===== config.mk =====
export PLATFORM = ihp-sg13g2
export DESIGN_NAME = instr_encoder
export DESIGN_NICKNAME = d
export VERILOG_FILES = /design/src/rtl/instr_encoder.sv
export SDC_FILE = /design/constraint.sdc
export NUM_CORES = 1
export LEC_CHECK = 0
export BUFFER_PORTS_ARGS = -buffer_cell sg13g2_buf_1
export CAP_MARGIN = 10
export CORE_MARGIN = 22
export CORE_UTILIZATION = 30
export DETAILED_ROUTE_END_ITERATION = 12
export SLEW_MARGIN = 15
export SYNTH_ARGS = -nofsm -noshare
export SYNTH_HDL_FRONTEND = slang
export SYNTH_SLANG_ARGS = --single-unit

===== constraint.sdc =====
create_clock -name clk -period 1.9 [get_ports clk]
set_input_delay 0.285 -clock clk [delete_from_list [all_inputs] [get_ports clk]]
set_output_delay 0.285 -clock clk [all_outputs]
set_load 0.01 [all_outputs]

===== src/rtl/instr_encoder.sv =====
// Encodes decoded LEGv8 instruction fields into 32-bit words, tags each with a byte address and queues it in a FIFO.
// Optional macro ENC_RANGE_CHECK_EN rejects immediates that do not fit their encoding field.
module instr_encoder #(
    parameter int                DEPTH     = 4,
    parameter int                ADDR_W    = 64,
    parameter logic [ADDR_W-1:0] BASE_ADDR = '0
) (
    input  logic              clk,
    input  logic              reset,
    input  logic              flush,
    input  logic              in_valid,
    output logic              in_ready,
    input  logic [3:0]        op,
    input  logic [4:0]        rd,
    input  logic [4:0]        rn,
    input  logic [4:0]        rm,
    input  logic [25:0]       imm,
    output logic              out_valid,
    input  logic              out_ready,
    output logic [31:0]       out_instr,
    output logic [ADDR_W-1:0] out_addr,
    output logic              err_pulse,
    output logic [7:0]        err_count
);

    localparam int PTR_W = $clog2(DEPTH);

    localparam logic [3:0] OP_B    = 4'd0;
    localparam logic [3:0] OP_BLT  = 4'd1;
    localparam logic [3:0] OP_CBZ  = 4'd2;
    localparam logic [3:0] OP_BL   = 4'd3;
    localparam logic [3:0] OP_BR   = 4'd4;
    localparam logic [3:0] OP_ADDI = 4'd5;
    localparam logic [3:0] OP_ADDS = 4'd6;
    localparam logic [3:0] OP_SUBS = 4'd7;
    localparam logic [3:0] OP_LDUR = 4'd8;
    localparam logic [3:0] OP_STUR = 4'd9;

    logic [31:0]       enc_word;
    logic              enc_legal;
    logic [31:0]       mem_instr [DEPTH];
    logic [ADDR_W-1:0] mem_addr  [DEPTH];
    logic [PTR_W-1:0]  head;
    logic [PTR_W-1:0]  tail;
    logic [PTR_W:0]    count;
    logic [ADDR_W-1:0] addr_cnt;
    logic              accept;
    logic              push;
    logic              pop;

    always_comb begin
        enc_word  = '0;
        enc_legal = 1'b1;
        case (op)
            OP_B:    enc_word = {6'b000101, imm};
            OP_BL:   enc_word = {6'b100101, imm};
            OP_BLT:  enc_word = {8'b01010100, imm[18:0], 5'b01011};
            OP_CBZ:  enc_word = {8'b10110100, imm[18:0], rd};
            OP_BR:   enc_word = {11'b11010110000, 5'b11111, 6'b000000, rn, 5'b00000};
            OP_ADDI: enc_word = {10'b1001000100, imm[11:0], rn, rd};
            OP_ADDS: enc_word = {11'b10101011000, rm, 6'b000000, rn, rd};
            OP_SUBS: enc_word = {11'b11101011000, rm, 6'b000000, rn, rd};
            OP_LDUR: enc_word = {11'b11111000010, imm[8:0], 2'b00, rn, rd};
            OP_STUR: enc_word = {11'b11111000000, imm[8:0], 2'b00, rn, rd};
            default: enc_legal = 1'b0;
        endcase
`ifdef ENC_RANGE_CHECK_EN
        case (op)
            OP_BLT, OP_CBZ:   if (imm[25:18] != {8{imm[18]}}) enc_legal = 1'b0;
            OP_ADDI:          if (imm[25:12] != '0) enc_legal = 1'b0;
            OP_LDUR, OP_STUR: if (imm[25:9] != {17{imm[8]}}) enc_legal = 1'b0;
            default:          ;
        endcase
`endif
    end

    // Handshake: a transfer happens on a rising edge where valid && ready; the head
    // word and its address stay stable while out_valid is high and out_ready is low.
    assign in_ready  = (count != (PTR_W+1)'(DEPTH));
    assign out_valid = (count != '0);
    assign accept    = in_valid && in_ready;
    assign push      = accept && enc_legal;
    assign pop       = out_valid && out_ready;
    assign out_instr = mem_instr[head];
    assign out_addr  = mem_addr[head];

    always_ff @(posedge clk) begin
        if (reset) begin
            head      <= '0;
            tail      <= '0;
            count     <= '0;
            addr_cnt  <= BASE_ADDR;
            err_pulse <= 1'b0;
            err_count <= '0;
            for (int i = 0; i < DEPTH; i++) begin
                mem_instr[i] <= '0;
                mem_addr[i]  <= '0;
            end
        end else begin
            err_pulse <= accept && !enc_legal;
            if (accept && !enc_legal && err_count != 8'hFF)
                err_count <= err_count + 8'd1;
            // Flush wins over any push or pop on the same edge.
            if (flush) begin
                head     <= '0;
                tail     <= '0;
                count    <= '0;
                addr_cnt <= BASE_ADDR;
            end else begin
                if (push) begin
                    mem_instr[tail] <= enc_word;
                    mem_addr[tail]  <= addr_cnt;
                    tail            <= tail + PTR_W'(1);
                    addr_cnt        <= addr_cnt + ADDR_W'(4);
                end
                if (pop)
                    head <= head + PTR_W'(1);
                case ({push, pop})
                    2'b10:   count <= count + (PTR_W+1)'(1);
                    2'b01:   count <= count - (PTR_W+1)'(1);
                    default: ;
                endcase
            end
        end
    end

endmodule


==> results.md <==
- Status: finished, violations left
- Failing checks: max-fanout violations
- Ys Warns: 1
- CP Class: reg -> out
- CTS Buf Count: 75
- Worst R2R Start: addr_cnt[8]
- Crit path required time: between 1.5 and 2 ns
- Inserted Diodes: 0
- Well-Tap Cells: 0
- Metal4 WL post-DR: ~2000 um
- Vias: 17,900
- Crit end category: output port
- Synthesis-to-layout area growth: 19.1%
- Static leakage: 5880 nW
- Post-route ant nets: 0
- Worst hold path startpoint: out_ready
- Clock-pin slew on the worst setup and hold paths: approximately 0.020 ns
- DP HPWL: approximately 68,000 um
- Layout net count: 3,126
- Hold Path Stages: 4
- Drt via density: 5.82
- Postcts setup bufs: 0
- GRT overflow: 0
- Initial core utilization: 30.2%
- CTS tree: done
- Clk sinks: 456
- Skew-Pair Late Insertion Delay: 0.33 ns
- Minimum clock period: 1.74 ns
- Final hold vios: 0
- DRT iter0 DRCs: 990
- TNS Setup: 0 ns
- Register area: 22,300 um2
- Peak supply drop: between 10 and 15 mV
- # H-tree levels: 4
- DR WL/cell: 28.6 um
- Global-route wire length before repair: 133,000 um
- Startpoint Class: flip-flop
- Final worst-path cycle share: between 90% and 100%
- Area after DPL: 46,800 um2
- Worst hold slack: 0.275 ns
- DR pass1 iterations: 5
- Max-fanout violation count: 1
- Ranking of synthesized cells by area: dfrbpq_1 (53%), mux4_1 (8.4%), o21ai_1 (8.1%)
- Drt drc: 0
- CP peak stage delay: 0.34 ns
- Arrival @ worst endpoint: 1.46 ns
- Overall routing resource usage: 6.44%
- Core Util, Final: a little over a third
- RD Place Congestion: between 0.4 and 0.5
- Ports: 157
- Cts hold-fix bufs: 0
- Max clock buf depth: 3
- Layout cell share with drive strength beyond 1: 6.26%
- Total die area: 177,000 um2
- Register-to-Register Path Depth: 7
- Crit-path cells: buf_8 > buf_2 > buf_2 > mux4_1 > buf_1
- Netlist cell types: 37
- Worst-Margin Slew: ~0.44 ns
- Initial antenna violation count: 0
- RSZ-0062 raised after global routing: no
- Headroom to the max-slew limit: 82.6%
- Root Driver: buf_16
- Syn Std Cell Area: 42,500 um2
- Die X-Extent: between 400 and 500 um
- Post-synthesis register bit count: 456
- Vert. Die Dim: about 420 um
- Top routing layer in use: Metal5
- Most Frequent Cell on Critical Path: buf_2
- Final Skew: 0.00947 ns
- Largest net degree at the start of global routing: 17
- Placeable Area: around 140,000 um2
- Total wire length: 88,300 um
- Synth top area share: 52.6%
- Crit Path Max Fanout: 7
- Fmax: about 570 MHz
- Cells after Synth: between 2,000 and 2,500
- Area of the multi-input gates: 16,300 um2
- Wl on Metal2: 47,300 um
- Post-route design area: slightly above 50,000 um2
- Final setup fails: 0
- Worst Hold Class: in -> reg
- # fillers: 8,874
- Slowest CP cell: mux4_1
- Area leader, netlist: dfrbpq_1
- Routed length on Metal3: 39,000 um
- I/O Buffers: 154
- Max-slew violations: 0
- Power Density: about 460 nW/um2
- Vias in the first global route: 18,400
- Max_cap viols: 0
- Row count: 99
- Syn Area/Cell: 18.2 um2
- Seq/Total Area, Yosys: between 50% and 60%
==> state kept, by name, summed over array words and instances (netlist names), named ones only <==
signal     count
addr_cnt      62
count          3
err_count      8
err_pulse      1
head           2
mem_addr     248
mem_instr    128
tail           2
==> synth_stat cells (all sizes together) <==
master and instances:
a21o 42, a21oi 42, a221oi 19, a22oi 8, and2 18, and3 17
and4 10, buf 305, dfrbpq 456, inv 92, mux2 9, mux4 94
nand2 388, nand2b 6, nand3 172, nand3b 6, nand4 40, nor2 67
nor2b 6, nor3 68, nor4 21, o21ai 381, or2 8, or3 14
or4 3, tiehi 1, tielo 1, xnor2 16, xor2 24
==> what timing repair did <==
item / 4_1_cts / 5_1_grt
endpoints found under the setup margin: 23 / 3
pin swaps: 0 / 1
resized for setup: 2 / 2
gates cloned: 0 / 0
==> power by group <==
part	internal (mW)	total, mW	switching (mW)
logic	0.262	0.792	0.529
clock network	6.27	9.33	3.06
registers	13.1	13.1	0.0166
==> per-layer routing <==
layer	vias up	GRT usage (%)
Metal5	-	0
Metal4	5	0.0237
Metal3	306	10.4
Metal2	8109	15.9
Metal1	9524	-
==> final timing paths <==
check	endpoint	slack (ns)
worst min register to register	mem_addr[3][32]	0.28
worst min-delay path	flip-flop	0.28
worst max register to register	addr_cnt[51]	0.21
worst max-delay path	out_instr[30]	0.16
==> logic make-up (layout without fill, tap and decap cells) <==
| kind of cell | after synthesis | count (layout) | synth area share [%] |
|---|---|---|---|
| and+or+nand+nor | 844 | 844 | 17.0 |
| AOI/OAI and AO/OA | 492 | 492 | 11.2 |
| DFF | 456 | 456 | 52.6 |
| buffers and inverters | 397 | 689 | 9.00 |
| muxes | 103 | 103 | 8.82 |
| xor gates and xnor gates | 40 | 40 | 1.37 |
| other | 2 | 458 | 0.0342 |
==> stage by stage <==
step	cells	total power, mW	setup WS [ns]
6_report	3082	23.2	0.156
5_1_grt	3082	23.8	0.00966
4_1_cts	3082	23.3	0.0351
3_5_place_dp	2999	14.0	0.103
3_3_place_gp	2999	14.0	0.114
2_1_floorplan	2790	13.7	0.404
==> cell type report <==
type / count / area share (%)
Sequential cell: 456 / 44.2
Multi-Input combinational cell: 1479 / 32.2
Timing Repair Buffer: 514 / 8.68
Clock buffer: 82 / 7.35
Tie cell: 458 / 6.57
Inverter: 92 / 0.990
Clock inverter: 1 / 0.0143
==> cell usage in the layout (no fill, tap or decap), types with 7 or more instances in the layout <==
| cell | instances |
|---|---|
| nand3_1 | 172 |
| nor3_1 | 68 |
| a21oi_1 | 41 |
| tiehi | 456 |
| and2_1 | 18 |
| and4_1 | 10 |
| a21o_1 | 42 |
| or3_1 | 14 |
| mux4_1 | 94 |
| and3_1 | 17 |
| buf_4 | 18 |
| buf_2 | 55 |
| buf_16 | 83 |
| a221oi_1 | 19 |
| nand2_1 | 386 |
| mux2_1 | 9 |
| o21ai_1 | 381 |
| xnor2_1 | 16 |
| inv_1 | 92 |
| nor4_1 | 14 |
| a22oi_1 | 8 |
| nor2_1 | 66 |
| nand4_1 | 40 |
| buf_8 | 24 |
| xor2_1 | 24 |
| or2_1 | 8 |
| buf_1 | 416 |
| dfrbpq_1 | 455 |
| nor4_2 | 7 |
==> critical path: cells and delay by family (launching register included) <==
family                 cells  cell delay (ns)
multiplexers               1             0.34
flip-flops                 1             0.20
buffers and inverters      4             0.59
No activity file was read; power rests on OpenSTA's default activity.
